## src/rtl/note_tone_gen.sv

```systemverilog
// note_tone_gen
//   Playback stage for the recorder. Turns the replayed one-hot note code into
//   a square wave at the matching C-major pitch (C4..C5) from the 5 MHz clock.
//   Pitch changes and rests are only applied at a waveform edge (terminal
//   count), so the output never carries a truncated half-period.
//
// Ports
//   clk_5MHz   in   system clock, 5 MHz
//   resetn     in   asynchronous, active-low reset
//   play_en    in   1 = accept notes, 0 = force rest
//   note_in    in   [7:0] one-hot note, bit0 = C4 .. bit7 = C5, 0 = rest
//   octave_up  in   (TONE_OCTAVE_EN only) 1 = halve the half-period
//   audio_out  out  square wave
//   playing    out  1 while in PLAY
//   cur_note   out  [2:0] index of the sounding note, 0 when idle
//
// Build option
//   TONE_OCTAVE_EN : adds octave_up; reload becomes table[idx] >> 1 when set.
module note_tone_gen #(
    parameter int CNT_W = 14
) (
    input  logic       clk_5MHz,
    input  logic       resetn,
    input  logic       play_en,
    input  logic [7:0] note_in,
`ifdef TONE_OCTAVE_EN
    input  logic       octave_up,
`endif
    output logic       audio_out,
    output logic       playing,
    output logic [2:0] cur_note
);

    typedef enum logic {IDLE, PLAY} state_t;

    state_t             state, state_n;
    logic [CNT_W-1:0]   cnt, cnt_n;
    logic               audio_n;
    logic [2:0]         cur_n;
    logic [7:0]         note_q;
    logic [2:0]         pend_idx;
    logic               pend_rest;
    logic [CNT_W-1:0]   half_per;
    logic [CNT_W-1:0]   reload;

    // Half-period in 5 MHz cycles for C4 D4 E4 F4 G4 A4 B4 C5.
    function automatic logic [CNT_W-1:0] half_period(input logic [2:0] idx);
        case (idx)
            3'd0:    half_period = CNT_W'(9555);
            3'd1:    half_period = CNT_W'(8513);
            3'd2:    half_period = CNT_W'(7584);
            3'd3:    half_period = CNT_W'(7159);
            3'd4:    half_period = CNT_W'(6378);
            3'd5:    half_period = CNT_W'(5682);
            3'd6:    half_period = CNT_W'(5062);
            default: half_period = CNT_W'(4778);
        endcase
    endfunction

    // Decode straight from note_q so a note reaches audio_out two edges after
    // it appears on note_in. Lowest set bit wins: scan high to low so the
    // last hit (the lowest bit) sticks.
    always_comb begin
        pend_rest = (note_q == 8'd0);
        pend_idx  = 3'd0;
        for (int i = 7; i >= 0; i--) begin
            if (note_q[i]) pend_idx = i[2:0];
        end
    end

    always_comb begin
        half_per = half_period(pend_idx);
`ifdef TONE_OCTAVE_EN
        reload = octave_up ? (half_per >> 1) : half_per;
`else
        reload = half_per;
`endif
    end

    always_comb begin
        state_n = state;
        cnt_n   = cnt;
        audio_n = audio_out;
        cur_n   = cur_note;
        case (state)
            IDLE: begin
                audio_n = 1'b0;
                cur_n   = 3'd0;
                if (!pend_rest) begin
                    state_n = PLAY;
                    audio_n = 1'b1;
                    // Loaded value counts down to 0 inclusive: table[idx] cycles.
                    cnt_n   = reload - CNT_W'(1);
                    cur_n   = pend_idx;
                end
            end
            PLAY: begin
                if (cnt != '0) begin
                    cnt_n = cnt - CNT_W'(1);
                end else if (pend_rest) begin
                    // Rest lands on a half-period boundary, never mid-pulse.
                    state_n = IDLE;
                    audio_n = 1'b0;
                    cur_n   = 3'd0;
                    cnt_n   = '0;
                end else begin
                    audio_n = ~audio_out;
                    cnt_n   = reload - CNT_W'(1);
                    cur_n   = pend_idx;
                end
            end
            default: state_n = IDLE;
        endcase
    end

    always_ff @(posedge clk_5MHz or negedge resetn) begin
        if (!resetn) begin
            state     <= IDLE;
            cnt       <= '0;
            audio_out <= 1'b0;
            cur_note  <= 3'd0;
            note_q    <= 8'd0;
        end else begin
            state     <= state_n;
            cnt       <= cnt_n;
            audio_out <= audio_n;
            cur_note  <= cur_n;
            note_q    <= play_en ? note_in : 8'd0;
        end
    end

    // Decoded from the state register so reset clears it with no clock edge.
    assign playing = (state == PLAY);

endmodule

```

## config.mk

```make
export PLATFORM = asap7
export DESIGN_NAME = note_tone_gen
export DESIGN_NICKNAME = d
export VERILOG_FILES = /design/src/rtl/note_tone_gen.sv
export SDC_FILE = /design/constraint.sdc
export NUM_CORES = 1
export LEC_CHECK = 0
export ABC_AREA = 1
export ABC_CLOCK_PERIOD_IN_PS = 470
export BUFFER_PORTS_ARGS = -buffer_cell BUFx2_ASAP7_75t_R
export CAP_MARGIN = 10
export CORE_AREA = 1 1 11.8 12
export CORNER = WC
export DETAILED_ROUTE_END_ITERATION = 12
export DIE_AREA = 0 0 12.8 13
export PLACE_DENSITY = 0.48
export SETUP_SLACK_MARGIN = 15.0
export SLEW_MARGIN = 20
export SYNTH_ARGS = -nofsm -noshare
export SYNTH_HDL_FRONTEND = slang
export SYNTH_SLANG_ARGS = --single-unit
```

## constraint.sdc

```tcl
# times in ps, capacitances in fF
create_clock -name clk_5MHz -period 470 [get_ports clk_5MHz]
set_clock_uncertainty 5 [all_clocks]
set_input_delay 23.5 -clock clk_5MHz [delete_from_list [all_inputs] [get_ports clk_5MHz]]
set_output_delay 23.5 -clock clk_5MHz [all_outputs]
set_load 5 [all_outputs]
```

## asap7_excerpts/config.mk

```make
# From asap7/config.mk (excerpt)
# A value set with ?= is a default, which the design's own settings replace.
export DONT_USE_CELLS          = *x1p*_ASAP7* *xp*_ASAP7*
export DONT_USE_CELLS          += SDF* ICG*
export IO_PLACER_H             ?= M4
export IO_PLACER_V             ?= M5
export PLACE_DENSITY ?= 0.60
export MIN_ROUTING_LAYER       ?= M2
export MIN_CLK_ROUTING_LAYER   ?= M4
export MAX_ROUTING_LAYER       ?= M7
```

## asap7_excerpts/tech.lef

```lef
# From asap7/lef/asap7_tech_1x_201209.lef (excerpt)
LAYER M1
  TYPE ROUTING ;
  DIRECTION VERTICAL ;
  PITCH 0.036 ;
  WIDTH 0.018 ;
END M1
LAYER M2
  TYPE ROUTING ;
  DIRECTION HORIZONTAL ;
  WIDTH 0.018 ;
  PITCH 0.045 0.036 ;
END M2
LAYER M3
  TYPE ROUTING ;
  DIRECTION VERTICAL ;
  PITCH 0.036 ;
  WIDTH 0.018 ;
END M3
LAYER M4
  TYPE ROUTING ;
  DIRECTION HORIZONTAL ;
  PITCH 0.048 ;
  WIDTH 0.024 ;
END M4
LAYER M5
  TYPE ROUTING ;
  DIRECTION VERTICAL ;
  PITCH 0.048 ;
  WIDTH 0.024 ;
END M5
LAYER M6
  TYPE ROUTING ;
  DIRECTION HORIZONTAL ;
  PITCH 0.064 ;
  WIDTH 0.032 ;
END M6
LAYER M7
  TYPE ROUTING ;
  DIRECTION VERTICAL ;
  PITCH 0.064 ;
  WIDTH 0.032 ;
  TYPE ROUTING ;
  DIRECTION VERTICAL ;
END M7
# From asap7/lef/asap7sc7p5t_28_R_1x_220121a.lef (excerpt)
SITE asap7sc7p5t
  CLASS CORE ;
  SIZE 0.054 BY 0.270 ;
END asap7sc7p5t
```

## asap7_excerpts/setRC.tcl

```tcl
# From asap7/setRC.tcl (excerpt)
# Resistance in kohm and capacitance in fF, per um of wire. Final timing uses extracted values instead.
set_layer_rc -layer M2 -resistance 4.62311E-02 -capacitance 1.84542E-01
set_layer_rc -layer M3 -resistance 3.63251E-02 -capacitance 1.53955E-01
set_layer_rc -layer M4 -resistance 2.03083E-02 -capacitance 1.89434E-01
set_layer_rc -layer M5 -resistance 1.93005E-02 -capacitance 1.71593E-01
set_layer_rc -layer M6 -resistance 1.18619E-02 -capacitance 1.76146E-01
set_layer_rc -layer M7 -resistance 1.25311E-02 -capacitance 1.47030E-01
set_wire_rc -signal -resistance 3.23151E-02 -capacitance 1.73323E-01
set_wire_rc -clock -resistance 5.13971E-02 -capacitance 1.44549E-01
```

## asap7_excerpts/cells.lib

```liberty
/* An excerpt, not the whole library; the values are those that the flow read. Cells: for some kinds
   of gate, the type with the most total area after synthesis of run 1. It also covers part of the
   worst setup path after synthesis of run 1. Delay tables are given for some arcs of that path. Of
   an arc's conditions, only those that set its delay on the path are kept. The other tables are
   samples, cut to their first index points. All files have the units and conditions of the first.
   Other cells, attributes and tables are omitted. */
/* asap7/lib/NLDM/asap7sc7p5t_AO_RVT_SS_nldm_211120.lib.gz */
library (asap7sc7p5t_AO_RVT_SS_nldm_211120) {
  delay_model : table_lookup;
  capacitive_load_unit (1,ff);
  leakage_power_unit : "1pW";
  time_unit : "1ps";
  voltage_unit : "1V";
  nom_temperature : 100;
  nom_voltage : 0.63;
  operating_conditions (PVT_0P63V_100C) {
    process : 1;
    temperature : 100;
    voltage : 0.63;
  }
  cell (AOI21x1_ASAP7_75t_R) {
    area : 0.11664;
    leakage_power () {
      value : 1808.77;
    }
    pin (Y) {
      direction : output;
      function : "(!A1 * !B) + (!A2 * !B)";
    }
    pin (A1) {
      direction : input;
      capacitance : 1.02945;
      rise_capacitance : 1.02081;
      fall_capacitance : 1.02945;
    }
    pin (A2) {
      direction : input;
      capacitance : 0.885352;
      rise_capacitance : 0.885352;
      fall_capacitance : 0.883103;
    }
    pin (B) {
      direction : input;
      capacitance : 1.06635;
      rise_capacitance : 1.06635;
      fall_capacitance : 1.06424;
    }
  }
}
/* asap7/lib/NLDM/asap7sc7p5t_SEQ_RVT_SS_nldm_220123.lib */
library (asap7sc7p5t_SEQ_RVT_SS_nldm_220123) {
  power_lut_template (passive_power_template_7x1) {
    variable_1 : input_transition_time;
  }
  cell (DFFASRHQNx1_ASAP7_75t_R) {
    area : 0.37908;
    leakage_power () {
      value : 4004.39;
    }
    pin (QN) {
      direction : output;
      function : "IQN";
    }
    pin (CLK) {
      direction : input;
      capacitance : 0.433982;
      rise_capacitance : 0.433982;
      fall_capacitance : 0.433396;
      internal_power () {
        when : "(!D * !RESETN * !SETN * !QN)";
        rise_power (passive_power_template_7x1) {
          index_1 ("5, 10");
          values ( \
            "0.212268, 0.210696" \
          );
        }
      }
    }
    pin (D) {
      direction : input;
      capacitance : 0.527811;
      rise_capacitance : 0.527811;
      fall_capacitance : 0.521693;
    }
    pin (RESETN) {
      direction : input;
      capacitance : 0.704025;
      rise_capacitance : 0.704025;
      fall_capacitance : 0.701066;
    }
    pin (SETN) {
      direction : input;
      capacitance : 1.02641;
      rise_capacitance : 1.02641;
      fall_capacitance : 1.0259;
    }
    ff (IQN,IQNN) {
      clear : "!SETN";
      clocked_on : "CLK";
      next_state : "!D";
      preset : "!RESETN";
    }
  }
}
/* asap7/lib/NLDM/asap7sc7p5t_SIMPLE_RVT_SS_nldm_211120.lib.gz */
library (asap7sc7p5t_SIMPLE_RVT_SS_nldm_211120) {
  lu_table_template (delay_template_7x7_x1) {
    variable_1 : input_net_transition;
    variable_2 : total_output_net_capacitance;
  }
  cell (AND2x2_ASAP7_75t_R) {
    area : 0.08748;
    leakage_power () {
      value : 2258.46;
    }
    pin (Y) {
      direction : output;
      function : "(A * B)";
    }
    pin (A) {
      direction : input;
      capacitance : 0.447496;
      rise_capacitance : 0.447496;
      fall_capacitance : 0.437154;
    }
    pin (B) {
      direction : input;
      capacitance : 0.490388;
      rise_capacitance : 0.489888;
      fall_capacitance : 0.490388;
    }
  }
  cell (NAND2x1_ASAP7_75t_R) {
    area : 0.08748;
    leakage_power () {
      value : 1019.9;
    }
    pin (Y) {
      direction : output;
      function : "(!A) + (!B)";
    }
    pin (A) {
      direction : input;
      capacitance : 0.924899;
      rise_capacitance : 0.924899;
      fall_capacitance : 0.89242;
    }
    pin (B) {
      direction : input;
      capacitance : 0.924444;
      rise_capacitance : 0.924352;
      fall_capacitance : 0.924444;
    }
  }
  cell (NAND2x2_ASAP7_75t_R) {
    area : 0.1458;
    pin (Y) {
      direction : output;
      function : "(!A) + (!B)";
      timing () {
        related_pin : "A";
        timing_sense : negative_unate;
        timing_type : combinational;
        cell_rise (delay_template_7x7_x1) {
          index_1 ("5, 10, 20, 40, 80, 160, 320");
          index_2 ("1.44, 2.88, 5.76, 11.52, 23.04, 46.08, 92.16");
          values ( \
            "14.9788, 19.7408, 29.1277, 47.7103, 84.7072, 158.603, 306.278", \
            "16.5753, 21.4107, 30.8339, 49.3791, 86.3602, 160.253, 307.951", \
            "20.1572, 24.9434, 34.3372, 53.0471, 89.985, 163.855, 311.448", \
            "26.9107, 32.4294, 42.0363, 60.6491, 97.5008, 171.612, 319.225", \
            "36.1558, 43.7543, 56.1302, 75.4847, 112.696, 186.399, 333.479", \
            "49.1824, 59.5327, 76.3554, 102.763, 143.117, 216.346, 364.073", \
            "67.3829, 81.1114, 104.489, 140.432, 195.75, 278.498, 424.51" \
          );
        }
      }
    }
    pin (A) {
      direction : input;
      capacitance : 1.79122;
      rise_capacitance : 1.79122;
      fall_capacitance : 1.73033;
    }
    pin (B) {
      direction : input;
      capacitance : 1.91095;
      rise_capacitance : 1.91095;
      fall_capacitance : 1.90864;
    }
  }
  cell (NOR2x1_ASAP7_75t_R) {
    area : 0.08748;
    leakage_power () {
      value : 1352.53;
    }
    pin (Y) {
      direction : output;
      function : "(!A * !B)";
      timing () {
        related_pin : "B";
        timing_sense : negative_unate;
        timing_type : combinational;
        cell_fall (delay_template_7x7_x1) {
          index_1 ("5, 10, 20, 40, 80, 160, 320");
          index_2 ("0.72, 1.44, 2.88, 5.76, 11.52, 23.04, 46.08");
          values ( \
            "10.1934, 13.9223, 20.9734, 34.9962, 62.8774, 118.555, 229.875", \
            "11.8605, 15.5936, 22.746, 36.7519, 64.6009, 120.45, 231.687", \
            "15.4593, 19.281, 26.4083, 40.5106, 68.3756, 124.102, 235.211", \
            "20.5977, 25.8017, 33.9297, 48.0459, 75.9674, 131.651, 242.712", \
            "27.8939, 35.2207, 46.3748, 63.4005, 91.3216, 146.939, 257.706", \
            "38.4387, 48.4326, 64.1508, 87.6635, 122.453, 178.686, 287.481", \
            "53.7454, 67.3051, 89.0294, 120.683, 169.392, 239.551, 352.34" \
          );
        }
      }
    }
    pin (A) {
      direction : input;
      capacitance : 0.940205;
      rise_capacitance : 0.913092;
      fall_capacitance : 0.940205;
    }
    pin (B) {
      direction : input;
      capacitance : 0.955654;
      rise_capacitance : 0.955654;
      fall_capacitance : 0.953931;
    }
  }
  cell (XOR2x2_ASAP7_75t_R) {
    area : 0.16038;
    pin (Y) {
      direction : output;
      function : "(A * !B) + (!A * B)";
      timing () {
        related_pin : "A";
        timing_sense : negative_unate;
        timing_type : combinational;
        when : "B";
        cell_rise (delay_template_7x7_x1) {
          index_1 ("5, 10, 20, 40, 80, 160, 320");
          index_2 ("1.44, 2.88, 5.76, 11.52, 23.04, 46.08, 92.16");
          values ( \
            "47.5605, 53.5612, 63.8942, 82.9844, 120.149, 194.052, 341.592", \
            "49.1874, 55.1275, 65.463, 84.6079, 121.832, 195.676, 343.227", \
            "52.5122, 58.5064, 68.843, 87.9281, 125.101, 199.002, 346.553", \
            "58.6494, 64.6361, 74.9699, 94.0631, 131.24, 205.132, 352.692", \
            "67.591, 73.5733, 83.9488, 103.033, 140.192, 214.093, 361.64", \
            "80.065, 86.0556, 96.3892, 115.474, 152.555, 226.491, 374.028", \
            "97.1441, 103.199, 113.57, 132.699, 169.881, 243.663, 391.264" \
          );
        }
      }
    }
    pin (A) {
      direction : input;
      capacitance : 0.847255;
      rise_capacitance : 0.783507;
      fall_capacitance : 0.847255;
    }
    pin (B) {
      direction : input;
      capacitance : 0.901156;
      rise_capacitance : 0.901156;
      fall_capacitance : 0.893152;
    }
  }
}
```

# Yosys cells after proc, flatten, opt, wreduce, memory -nomap -nowiden
# Index checks and enable logic that the tools add are counted.
# Widths: inputs -> output; s select.
# totals
regBits	27
latch_bits	0
mem_bits_rw	0
rom_bits	0
inputBits	11
mem_count	0
# classes
n_addsub	2
n_mul	0
div_mod_pow	0
n_lt_le_gt_ge	0
eq_ne	8
shifts	0
mux	23
bitwise	2
reduce_logical	3
# ops
op	n
$pmux 14 s7	1
$mux 14	3
$mux 3	10
$pmux 14 s2	1
$sub 14x1->14 const B	2
$reduce_bool 14->1	1
$eq 3x3->1 const B	3
$logic_not 8->1	1
$mux 8	1
$eq 3x2->1 const B	2
$pmux 3 s2	1
$mux 1	4
$ne 2x2->1 const B	2
$pmux 1 s2	2
$eq 3x1->1 const B	1
$logic_not 3->1	1
$not 1->1	2

# Logic depth before layout (Yosys ltp)
# Gate-level depths: netlist of run 1.
# logic_depth
word_depth	14
ltp_mapped	10
mapped_depth_nobuf	10

# Worst setup path after synthesis of run 1
# OpenSTA, ideal clock, no wires.
# synth_path
path_kind	register to register
from	register cnt[0]
to	register cnt[9]
setup_ps	36.4
arrival_ps	404.0
slack_ps	24.6
stages_incl_launch_ff	10
path_cell_list	DFFASRHQNx1 NAND2x2 NOR2x2 NAND2x2 NOR2x2 NAND2x2 NOR2x1 XOR2x2 NOR2x2 OAI21x1
# synth_between
elab_chain_len	3
elab_cells_between_ends	4
classes_between	1 x add/sub; 2 x mux; 1 x reduce/logical
# synth_lines
item	line_no	text
start, declared	37	logic [CNT_W-1:0] cnt, cnt_n;
start signal, assigned	125	cnt <= cnt_n;
$sub 14x1->14 / $reduce_bool 14->1 (equally long branches)	99, 98	
$mux 14 (*)	98	if (cnt != '0) begin
$pmux 14 s2 (*)	85	case (state)
# Mark *: on every way between the ends. The rest lies on a longest branch, timed or not.
# A chain may end at the register's enable or synchronous reset.

# Worst setup path in the final report of run 1
# layout_path
from	register cnt[0]
to	register cnt[6]
# The elaborated chain is that of the path after synthesis.

# The excerpt's cells in the synthesized netlist of run 1
# synth_cell_usage
cell_type	n	total_area_um2
DFFASRHQNx1	27	10.235
AOI21x1	20	2.333
AND2x2	24	2.100
NAND2x1	22	1.925
NOR2x1	19	1.662
NAND2x2	7	1.021
XOR2x2	5	0.802
types not in the excerpt (23)	75	7.203
total	199	27.279

# Cell delays on the worst setup path before layout of run 1
# OpenSTA, ideal clock, no wires.
# synth_path_start
path_kind	register to register
launch_clock_arrival_ps	0.0
# synth_path_arcs
cell_type	arc	edges	in_slew_ps	output_load_fF	cell_delay_ps
DFFASRHQNx1	CLK -> QN	rise -> fall	0.0	4.13	111.0
NAND2x2	A -> Y	fall -> rise	71.8	3.23	42.8
NOR2x2	B -> Y	rise -> fall	47.9	3.66	30.2
NAND2x2	A -> Y	fall -> rise	30.4	6.28	40.0
NOR2x2	B -> Y	rise -> fall	56.9	3.33	31.4
NAND2x2	B -> Y	fall -> rise	32.4	3.57	29.2
NOR2x1	B -> Y	rise -> fall	48.7	1.73	29.6
XOR2x2	A -> Y	fall -> rise	29.9	1.93	57.6
NOR2x2	B -> Y	rise -> fall	23.4	1.02	15.3
OAI21x1	A1 -> Y	fall -> rise	15.1	0.53	16.8
# synth_capture
arrival_ps	404.0
required_time_ps	428.6
slack_ps	24.6

==> results by group, run 1 <==
Outcome
  – Outcome: finished clean

Floorplanning
  – Die H: 13 um
  – I/O pins: 16
  – Initial cell density of the core: 0.235
  – Die W: 12.8 um
  – Core area: 116 um2
  – Cell Rows: 40
  – Die area: 166 um2

Power and ir drop
  – Tot Pwr: between 200 and 250 uW
  – Pwr Density: 6340 nW/um2
  – Maximum vdd ir drop: roughly 2000 uV
  – Leak: 0.342 uW

Cells and area
  – Final Core Density: 0.302
  – Fillcell total: ~570
  – Ant. Diodes: 0
  – Most common cell after layout, fill and taps aside: BUFx2
  – Final instance area: roughly 35 um2
  – Commonest non-fill, non-tap cells in the layout: 59 x BUFx2, 27 x DFFASRHQNx1, 27 x TIEHIx1
  – NumNets Final: 297
  – Share of layout cells above drive strength 1: 0.414
  – Area Growth Syn to Fin: 28.5%

Setup path
  – CP Max Fanout: 6
  – CP Class: register to register
  – Reg2Reg Setup Slack: between 20 and 30 ps
  – Worst path depth: 9
  – CP cell instances: NAND2x2 -> NOR2x2 -> NAND2x2 -> NOR3x2 -> NAND3x2 -> NAND2x2 -> BUFx3 -> AO21x1 -> AOI21x1
  – RR Startpoint: cnt[0]$_DFFE_PN0P_
  – Largest stage delay, worst path: around 110 ps
  – Kind of cell adding the most delay to the critical path: simple AND/OR/NAND/NOR gates
  – Most Frequent Cell on Critical Path: NAND2x2
  – Crit end category: register
  – FF-to-FF path depth: 9
  – WP buf/inv: 1
  – Worst R2R End: cnt[6]$_DFFE_PN0P_
  – Setup crit end: cnt[6]$_DFFE_PN0P_
  – CP arrival: 489 ps
  – Startpoint type of the worst setup path: register
  – Slowest cell on crit path: DFFASRHQNx1
  – Worst setup path start: cnt[0]$_DFFE_PN0P_
  – Critical Path RT: 517 ps

Synth
  – Ranking of synthesized cells by area: DFFASRHQNx1 38%, AOI21x1 8.6%, AND2x2 7.7%
  – Ys Warns: 1
  – Post-Syn Area per Cell: 0.137 um2
  – Yosys top cell by area: DFFASRHQNx1
  – Post-synthesis sequential area ratio: 0.375
  – Synth Instances: 199
  – Synthesized area: 27.3 um2
  – Top-area cell type share of the netlist area: 0.375
  – Yosys cell types: 30
  – Number of register bits inferred by synthesis: 27

Clocking
  – CTS tree: built
  – Resize count post-CTS: 0
  – CTS buffer count: 3
  – Clock slew at reported path FFs: 46 ps
  – Root Buffer: BUFx4
  – Worst-Skew Late Latency: 80 ps
  – Num Clock Sinks: 27
  – H-tree levels: 1
  – CTS max path bufs: 2

Global route
  – Total track usage: 0.0375
  – Number of global-route vias before repair: between 1500 and 2000
  – Largest net degree at the start of global routing: 28
  – Remaining global-route overflow: 0
  – First-pass GRT wire length: 816 um

Routing
  – M4 Wirelength: 20 um
  – Routed wire length: 464 um
  – First-pass detailed-route iteration total: 4
  – Via count: between 1500 and 2000
  – Vias per inst: 4.98
  – Post-route DRC: 0
  – Antenna-violating nets left: 0
  – Starting DRT DRC Count: 29
  – Routed wl M3: 246 um
  – WL M2: 192 um
  – Wire per inst: 1.27 um

STA
  – Fin. Hold Viols: 0
  – Final Cycle Share: 0.941
  – Slew Viols, Final: 0
  – Slew margin rel.: 0.397
  – Setup TNS: 0 ps
  – Worst Hold Margin: 8.75 ps
  – Final setup violation count: 0
  – Max frequency: 2.26 GHz
  – Worst-Margin Slew: 193 ps
  – Post-layout min period: 442 ps
  – RSZ-0062 raised after global routing: yes

Placement
  – Port-buffer cells: 15
  – Area after DPL: 32.1 um2
  – Final Wtd Congestion: 0.515
  – DP HPWL: 359 um

Flow run
  – # Max-Cap Violations: 0

Min path
  – Hold Path Class: primary input to async pin
[worst reg2reg max path: stages (launching register included)]
cell	delay, ps
DFFASRHQNx1	114
NAND2x2	38
NOR2x2	31
NAND2x2	34
NOR3x2	30
NAND3x2	30
NAND2x2	37
BUFx3	41
AO21x1	38
AOI21x1	17
[sequential cells by signal, indices dropped and copies added (netlist names)]
| register | flops |
|---|---|
| cur_note | 3 |
| playing | 1 |
| audio_out | 1 |
| note_q | 8 |
| cnt | 14 |
[report_power, final]
part,total (uW),internal (uW),switching [uW]
registers,80.3,67.3,13.0
logic,109,52.2,56.4
clock network,33.0,16.1,16.9
[worst min path at each step]
stage,start,end,cells past startpoint
final,resetn,cur_note[2]$_DFFE_PN0P_,3
after global routing,resetn,cur_note[2]$_DFFE_PN0P_,3
after CTS,resetn,cur_note[2]$_DFFE_PN0P_,3
after detailed placement,note_in[3],note_q[3]$_DFF_PN0_,2
after global placement,note_in[3],note_q[3]$_DFF_PN0_,2
after floorplan,resetn,audio_out$_DFFE_PN0P_,0
[per-stage QoR]
step / std cells / setup slack (ps)
2_1_floorplan: 225 / 24.6
3_3_place_gp: 328 / 8.22
3_5_place_dp: 328 / 2.01
4_1_cts: 363 / 23.0
5_1_grt: 365 / 12.7
6_report: 365 / 27.6
[routing by layer]
layer	GRT usage	share of wire	vias to the layer above
M7	0	0	-
M6	0	0	0
M5	0.00477	0.011	0
M4	0.0141	0.043	5
M3	0.0809	0.53	35
M2	0.0812	0.41	1013
M1	-	-	764
[repair_timing]
action	in CTS	in global routing
hold buffers	27	0
pin swaps	1	2
endpoints found under the hold margin	35	0
setup buffers	4	2
setup endpoints to repair	3	5
[cell type report]
| type | instances | area (um2) | area share |
|---|---|---|---|
| repair buffers | 61 | 4.48 | 0.128 |
| tie cells | 27 | 1.18 | 0.0337 |
| clock buffers | 4 | 0.510 | 0.0146 |
| inverters | 29 | 1.43 | 0.0408 |
| well taps | 80 | 2.33 | 0.0666 |
| flip-flops and latches | 27 | 10.2 | 0.292 |
| multi-input cells | 137 | 14.9 | 0.425 |
[Yosys cell counts]
cell type / n
NAND3x2: 1
AO21x2: 4
AO21x1: 6
BUFx2: 1
INVx2: 2
NOR2x2: 3
AND2x2: 24
NOR2x1: 19
AOI21x1: 20
OAI22x1: 2
INVx3: 1
NAND2x1: 22
AND3x1: 2
XOR2x2: 5
OR2x2: 1
TIEHIx1: 1
BUFx12f: 1
INVx1: 25
BUFx3: 1
NAND2x2: 7
NAND3x1: 5
OAI21x1: 9
OR3x1: 1
INVx8: 1
NOR3x2: 1
DFFASRHQNx1: 27
AOI22x1: 2
BUFx4f: 1
BUFx6f: 1
OA21x2: 3
[cells by family (layout without fill, tap and decap cells)]
family / count (synthesis) / in the layout / share of synthesized area
other: 1 / 27 / 0.00160
flip-flops: 27 / 27 / 0.375
AND/OR/NAND/NOR: 86 / 86 / 0.325
AO/OA/AOI/OAI: 46 / 46 / 0.191
XOR/XNOR: 5 / 5 / 0.0294
buffers and inverters: 34 / 94 / 0.0775
Power figures use the tool's default switching activity.
==> inputs of run 2 (changes only) <==
--- a/config.mk
+++ b/config.mk
@@ -5,14 +5,13 @@
 export SDC_FILE = /design/constraint.sdc
 export NUM_CORES = 1
 export LEC_CHECK = 0
-export ABC_AREA = 1
 export ABC_CLOCK_PERIOD_IN_PS = 470
 export BUFFER_PORTS_ARGS = -buffer_cell BUFx2_ASAP7_75t_R
 export CAP_MARGIN = 10
-export CORE_AREA = 1 1 11.8 12
+export CORE_AREA = 1 1 11.4 11.6
 export CORNER = WC
 export DETAILED_ROUTE_END_ITERATION = 12
-export DIE_AREA = 0 0 12.8 13
+export DIE_AREA = 0 0 12.4 12.6
 export PLACE_DENSITY = 0.48
 export SETUP_SLACK_MARGIN = 15.0
 export SLEW_MARGIN = 20
==> constraint.sdc (replaced) <==
# times in ps, capacitances in fF
create_clock -name clk_5MHz -period 470 [get_ports clk_5MHz]
set_clock_uncertainty 5 [all_clocks]
set_input_delay 47 -clock clk_5MHz [delete_from_list [all_inputs] [get_ports clk_5MHz]]
set_output_delay 47 -clock clk_5MHz [all_outputs]
set_load 5 [all_outputs]
==> run 2 against run 1 <==
Compared with the run above: cell area decreased by 6.3%; final cell count decreased by 6.6%; synthesized cell count decreased by 8.5%; global-route usage increased by 0.57 points; largest power group unchanged; maximum frequency increased by 3.2%; clock-buffer cell count unchanged; sequential share of layout area increased by 2.0 points; non-clock buffer count decreased by 1; setup slack improved by 14 ps; sequential power decreased by 3.1%.
==> results by group, run 2 <==
Floorplanning
  – Cell Rows: 38
  – I/O pins: 16
  – Die H: 12.6 um
  – Die W: 12.4 um
  – Initial cell density of the core: 0.238
  – Die area: 156 um2
  – Core area: 106 um2

Routing
  – Post-route DRC: 0
  – First-pass detailed-route iteration total: 4
  – Wire per inst: 1.60 um
  – Antenna-violating nets left: 0
  – Starting DRT DRC Count: 22
  – Via count: 1973
  – Vias per inst: 5.79
  – Routed wire length: 544 um

Power and ir drop
  – Logic pwr share: 0.448
  – Maximum vdd ir drop: roughly 1400 uV
  – Flop pwr share: 0.401
  – Pwr Density: 5900 nW/um2
  – Clock share of power: 0.150
  – Sw Ratio: 0.352
  – Internal power: approximately 130 uW
  – Switching power total: a little under 70 uW
  – Leak: around 0.32 uW

Setup path
  – CP arrival: 501 ps
  – RR Startpoint: cnt[2]$_DFFE_PN0P_
  – Worst setup path start: cnt[2]$_DFFE_PN0P_
  – Crit end category: register
  – Critical Path RT: 542 ps
  – Startpoint type of the worst setup path: register
  – CP Class: register to register
  – CP Max Fanout: 9

Cells and area
  – Top flop regs: cnt x14, note_q x8, cur_note x3
  – Area of the multi-input gates: 13.5 um2
  – Largest register FFs: 14
  – Commonest non-fill, non-tap cells in the layout: 62 x BUFx2, 27 x DFFASRHQNx1, 27 x TIEHIx1
  – Largest Register: cnt
  – Final instance area: 32.8 um2
  – Ant. Diodes: 0
  – Final Core Density: 0.309
  – Register Area: slightly above 10 um2
  – NumNets Final: between 200 and 300
  – Area Growth Syn to Fin: 29.5%
  – Fillcell total: 508
  – Most common cell after layout, fill and taps aside: BUFx2
  – Share of layout cells above drive strength 1: 0.419
  – Final Non-Filler Cells: 341

STA
  – Final Cycle Share: 0.912
  – Slew margin rel.: 0.428
  – Slew Viols, Final: 0
  – Final setup violation count: 0
  – Fin. Hold Viols: 0
  – Post-layout min period: 429 ps
  – RSZ-0062 raised after global routing: no
  – Max frequency: 2.33 GHz
  – Worst-Margin Slew: 183 ps
  – Setup TNS: 0 ps

Placement
  – DP HPWL: 400 um
  – Area after DPL: 30.3 um2
  – Final Wtd Congestion: 0.536
  – Dpl cells: about 300
  – Port-buffer cells: 15

Synth
  – Synthesized area: 25.4 um2
  – Ys Warns: 1
  – Post-synthesis sequential area ratio: 0.403
  – Post-Syn Area per Cell: 0.139 um2
  – Ranking of synthesized cells by area: DFFASRHQNx1 40%, AND2x2 6.2%, AO21x1 5.9%
  – Yosys top cell by area: DFFASRHQNx1
  – Asr flop ratio synth: 1.00
  – Yosys cell types: 35
  – Main synth FF type: DFFASRHQNx1
  – Number of register bits inferred by synthesis: 27
  – Most numerous cell in the Yosys netlist: DFFASRHQNx1
  – Top-area cell type share of the netlist area: 0.403
  – Synth Instances: ~180
  – Top cells by count, synth: 27 x DFFASRHQNx1, 20 x INVx1, 18 x AND2x2, 17 x AO21x1, 16 x NAND2x1

Global route
  – Largest net degree at the start of global routing: 28
  – Total track usage: 0.0432
  – Remaining global-route overflow: 0
  – First-pass GRT wire length: 882 um
  – Number of global-route vias before repair: 1865

Clocking
  – Clock slew at reported path FFs: 75 ps
  – CTS tree: built
  – CTS buffer count: 3
  – Num Clock Sinks: 27
  – Root Buffer: BUFx2
  – Worst-Skew Late Latency: 79 ps
  – H-tree levels: 1
  – CTS max path bufs: 2

Min path
  – Hold Path Class: primary input to async pin

Flow run
  – # Max-Cap Violations: 0

Outcome
  – Outcome: finished clean
[run 2: cell types whose count changed in the layout (fill, tap and decap cells not counted), moves of 6 or more]
cell / change
NOR2x1: -17
AOI21x1: -14
AO21x1: +11
AND3x1: +7
NAND2x2: -7
AND2x2: -6
NAND2x1: -6
[run 2: kinds of logic (layout without fill, tap and decap cells)]
kind of cell / after synthesis / after routing / synth area share
xor gates and xnor gates: 3 / 3 / 0.0190
buffers and inverters: 27 / 84 / 0.0615
AOI/OAI and AO/OA: 56 / 56 / 0.252
other: 1 / 27 / 0.00172
DFF: 27 / 27 / 0.403
and+or+nand+nor: 68 / 68 / 0.262
[run 2: power groups by stage]
stage          combinational, uW  clock [uW]  sequential (uW)
5_1_grt                     91.6        31.2             79.4
6_report                    87.0        29.1             77.8
4_1_cts                     87.0        29.7             78.2
3_3_place_gp                84.8           0             79.5
3_5_place_dp                84.0           0             79.7
2_1_floorplan               64.2           0             82.9
[run 2: area by class of cell]
class,instances,share of cell area
Clock buffer,4,0.0129
Inverter,20,0.0266
Multi-Input combinational cell,127,0.412
Sequential cell,27,0.312
Tap cell,76,0.0675
Tie cell,27,0.0360
Timing Repair Buffer,60,0.134
[run 2: through the flow]
| step | power (uW) | hold slack, ps | setup WS [ps] |
|---|---|---|---|
| 2_1_floorplan | 147 | 13.8 | 32.1 |
| 3_3_place_gp | 164 | 75.1 | 45.9 |
| 3_5_place_dp | 164 | 75.4 | 40.1 |
| 4_1_cts | 195 | 4.95 | 21.6 |
| 5_1_grt | 202 | 5.59 | 25.6 |
| 6_report | 194 | 3.46 | 41.2 |
[run 2: critical path, stage by stage, from the launching register on]
cell	delay, ps
DFFASRHQNx1	121
AND5x2	63
AND5x2	84
NOR2x2	41
BUFx2	57
NAND2x1	32
AOI22x1	21
[run 2: path summary, 6_finish.rpt]
| path | to | slack, ps | cells past startpoint |
|---|---|---|---|
| max | cnt[10]$_DFFE_PN0P_ | 41 | 6 |
| min | note_q[1]$_DFF_PN0_ | 3 | 2 |
| max reg2reg | cnt[10]$_DFFE_PN0P_ | 41 | 6 |
| min reg2reg | cnt[9]$_DFFE_PN0P_ | 80 | 1 |
| max in group asynchronous | cnt[6]$_DFFE_PN0P_ | 410 | 2 |
| min in group clk_5MHz | note_q[6]$_DFF_PN0_ | 15 | 3 |
[run 2: timing repair]
item / CTS / global route
setup endpoints to repair: 0 / 1
hold buffers: 25 / 0
resized for setup: 0 / 0
setup buffers: 0 / 4
hold endpoints to repair: 35 / 0
[run 2: routing by layer]
| metal | routed length [um] | vias to the layer above | global-route usage | share of wire |
|---|---|---|---|---|
| M1 | - | 778 | - | - |
| M2 | 230 | 1126 | 0.0958 | 0.42 |
| M3 | 281 | 62 | 0.0923 | 0.52 |
| M4 | 28 | 7 | 0.0163 | 0.051 |
| M5 | 4 | 0 | 0.00465 | 0.0074 |
| M6 | 0 | 0 | 0 | 0 |
| M7 | 0 | - | 0 | 0 |
==> inputs of run 3 (changes only) <==
--- a/config.mk
+++ b/config.mk
@@ -5,13 +5,14 @@
 export SDC_FILE = /design/constraint.sdc
 export NUM_CORES = 1
 export LEC_CHECK = 0
-export ABC_CLOCK_PERIOD_IN_PS = 470
+export ABC_CLOCK_PERIOD_IN_PS = 395
 export BUFFER_PORTS_ARGS = -buffer_cell BUFx2_ASAP7_75t_R
 export CAP_MARGIN = 10
 export CORE_AREA = 1 1 11.4 11.6
 export CORNER = WC
 export DETAILED_ROUTE_END_ITERATION = 12
 export DIE_AREA = 0 0 12.4 12.6
+export GPL_TIMING_DRIVEN = 0
 export PLACE_DENSITY = 0.48
 export SETUP_SLACK_MARGIN = 15.0
 export SLEW_MARGIN = 20
==> constraint.sdc (replaced) <==
# times in ps, capacitances in fF
create_clock -name clk_5MHz -period 395 [get_ports clk_5MHz]
set_clock_uncertainty 5 [all_clocks]
set_input_delay 39.5 -clock clk_5MHz [delete_from_list [all_inputs] [get_ports clk_5MHz]]
set_output_delay 39.5 -clock clk_5MHz [all_outputs]
set_load 5 [all_outputs]
==> run 3 against run 2 <==
Compared with the run above: the flow now finishes with violations (hold timing, setup timing); via count rose by 2.0%; maximum frequency is 2.4% higher; total power rose by 21%; register-to-register slack got worse by 65 ps; critical path type unchanged; wire length is 2.0% lower; sequential share of layout area down 1.6 points; final cell count increased by 4.4%; non-clock buffer count is 15 higher; highest routed layer unchanged; global-route usage about the same; die area unchanged.
==> results by group, run 3 (synthesis gave the netlist of run 2 again) <==
Outcome
  – Outcome: complete, but fails checks
  – Failing checks: hold timing, setup timing

Global route
  – First-pass GRT wire length: 895 um
  – Total track usage: 0.0433
  – Largest net degree at the start of global routing: 28
  – Number of global-route vias before repair: 1949
  – Remaining global-route overflow: 0

Floorplanning
  – Die area: 156 um2
  – Die W: around 12 um
  – Initial cell density of the core: 0.238
  – Core area: ~110 um2
  – Die H: 12.6 um
  – I/O pins: 16
  – Cell Rows: 38

STA
  – Slew Viols, Final: 0
  – Slew margin rel.: 0.428
  – Final setup violation count: 15
  – Worst-Margin Slew: 183 ps
  – Fin. Hold Viols: 7
  – Post-layout min period: 419 ps
  – Max frequency: 2.39 GHz
  – Worst Hold Margin: -1.15 ps
  – Final Cycle Share: 1.06
  – Worst setup margin: -23.7 ps
  – RSZ-0062 raised after global routing: yes

Cells and area
  – Area Growth Syn to Fin: 36.3%
  – Top flop regs: cnt x14, note_q x8, cur_note x3
  – Fillcell total: 513
  – Largest Register: cnt
  – Most common cell after layout, fill and taps aside: BUFx2
  – NumNets Final: 292
  – Largest register FFs: 14
  – Ant. Diodes: 0
  – Final Non-Filler Cells: 356
  – Final instance area: 34.6 um2
  – Share of layout cells above drive strength 1: 0.468
  – Commonest non-fill, non-tap cells in the layout: 69 x BUFx2, 27 x DFFASRHQNx1, 27 x TIEHIx1

Setup path
  – CP arrival: approximately 470 ps
  – Worst setup path start: cnt[0]$_DFFE_PN0P_
  – Crit end category: register
  – Setup crit end: cnt[7]$_DFFE_PN0P_
  – CP Class: register to register
  – Worst R2R End: cnt[7]$_DFFE_PN0P_
  – Critical Path RT: 444 ps
  – Startpoint type of the worst setup path: register
  – Reg2Reg Setup Slack: -24 ps
  – RR Startpoint: cnt[0]$_DFFE_PN0P_
  – FF-to-FF path depth: 6
  – CP Max Fanout: 8

Power and ir drop
  – Leak: 0.358 uW
  – Pwr Density: between 6000 and 7000 nW/um2
  – Maximum vdd ir drop: 1630 uV

Flow run
  – # Max-Cap Violations: 0

Placement
  – Dpl cells: 299
  – Placement Setup Slack: -60.4 ps
  – DP HPWL: about 370 um
  – Area after DPL: 29.8 um2
  – Port-buffer cells: 15
  – Final Wtd Congestion: roughly 0.52

Routing
  – Starting DRT DRC Count: 39
  – First-pass detailed-route iteration total: 4
  – Via count: 2013
  – Wire per inst: 1.50 um
  – Vias per inst: 5.65
  – Routed wire length: 533 um
  – Post-route DRC: 0
  – Antenna-violating nets left: 0

Clocking
  – Num Clock Sinks: 27
  – Worst-Skew Late Latency: 77 ps
  – CTS buffer count: 3
  – CTS max path bufs: 2
  – Root Buffer: BUFx2
  – CTS tree: built
  – Clock slew at reported path FFs: 72 ps
  – H-tree levels: 1

Min path
  – Hold Path Class: primary input to async pin
-- run 3: power by group --
| part | switching (uW) | leakage, uW | internal (uW) |
|---|---|---|---|
| Sequential | 10.3 | 0.0640 | 79.7 |
| Clock | 19.4 | 0.00377 | 8.08 |
| Combinational | 54.3 | 0.290 | 62.5 |
-- run 3: critical path, cell delays in order (launching register included) --
cell and delay [ps]:
DFFASRHQNx1 101, BUFx6f 30, AND5x2 56, AND5x2 74, AO21x2 48, OA21x2 37, AO221x2 41
-- run 3: worst min path at each step --
stage	from	end	slack [ps]	depth (start not counted)
final	resetn	cur_note[1]$_DFFE_PN0P_	-1	2
after global routing	resetn	cur_note[1]$_DFFE_PN0P_	3	2
after CTS	resetn	cur_note[1]$_DFFE_PN0P_	0.9	2
after detailed placement	note_in[3]	note_q[3]$_DFF_PN0_	68	2
after global placement	note_in[4]	note_q[4]$_DFF_PN0_	68	2
after floorplan	resetn	audio_out$_DFFE_PN0P_	6	0
-- run 3: layer usage --
metal / share of wire / GRT usage / wire length (um)
M6: 0 / 0 / 0
M5: 0.0094 / 0.00698 / 5
M7: 0 / 0 / 0
M4: 0.060 / 0.0117 / 32
M3: 0.53 / 0.0938 / 284
M2: 0.39 / 0.0966 / 210
-- run 3: per-stage QoR --
step	util	setup TNS, ps	power [uW]	hold slack (ps)
finish	0.325	-212	235	-1.15
global route	0.325	-370	245	2.68
CTS	0.316	-229	234	0.931
detailed placement	0.280	-844	187	67.7
global placement	0.280	-873	187	67.6
floorplan	-	-319	175	6.25
-- run 3: cell type report --
type	count	area (um2)	share of cell area
multi-input cells	127	13.9	0.403
flip-flops and latches	27	10.2	0.296
repair buffers	68	5.15	0.149
well taps	76	2.22	0.0641
tie cells	27	1.18	0.0342
inverters	20	0.875	0.0253
plain buffers	7	0.700	0.0202
clock buffers	4	0.292	0.00844
-- run 3: repair_timing --
| action | CTS | global route |
|---|---|---|
| setup buffers | 17 | 11 |
| pin swaps | 6 | 5 |
| endpoints found under the setup margin | 19 | 19 |
| resized for setup | 5 | 4 |
| hold buffers | 25 | 0 |
| endpoints found under the hold margin | 35 | 0 |
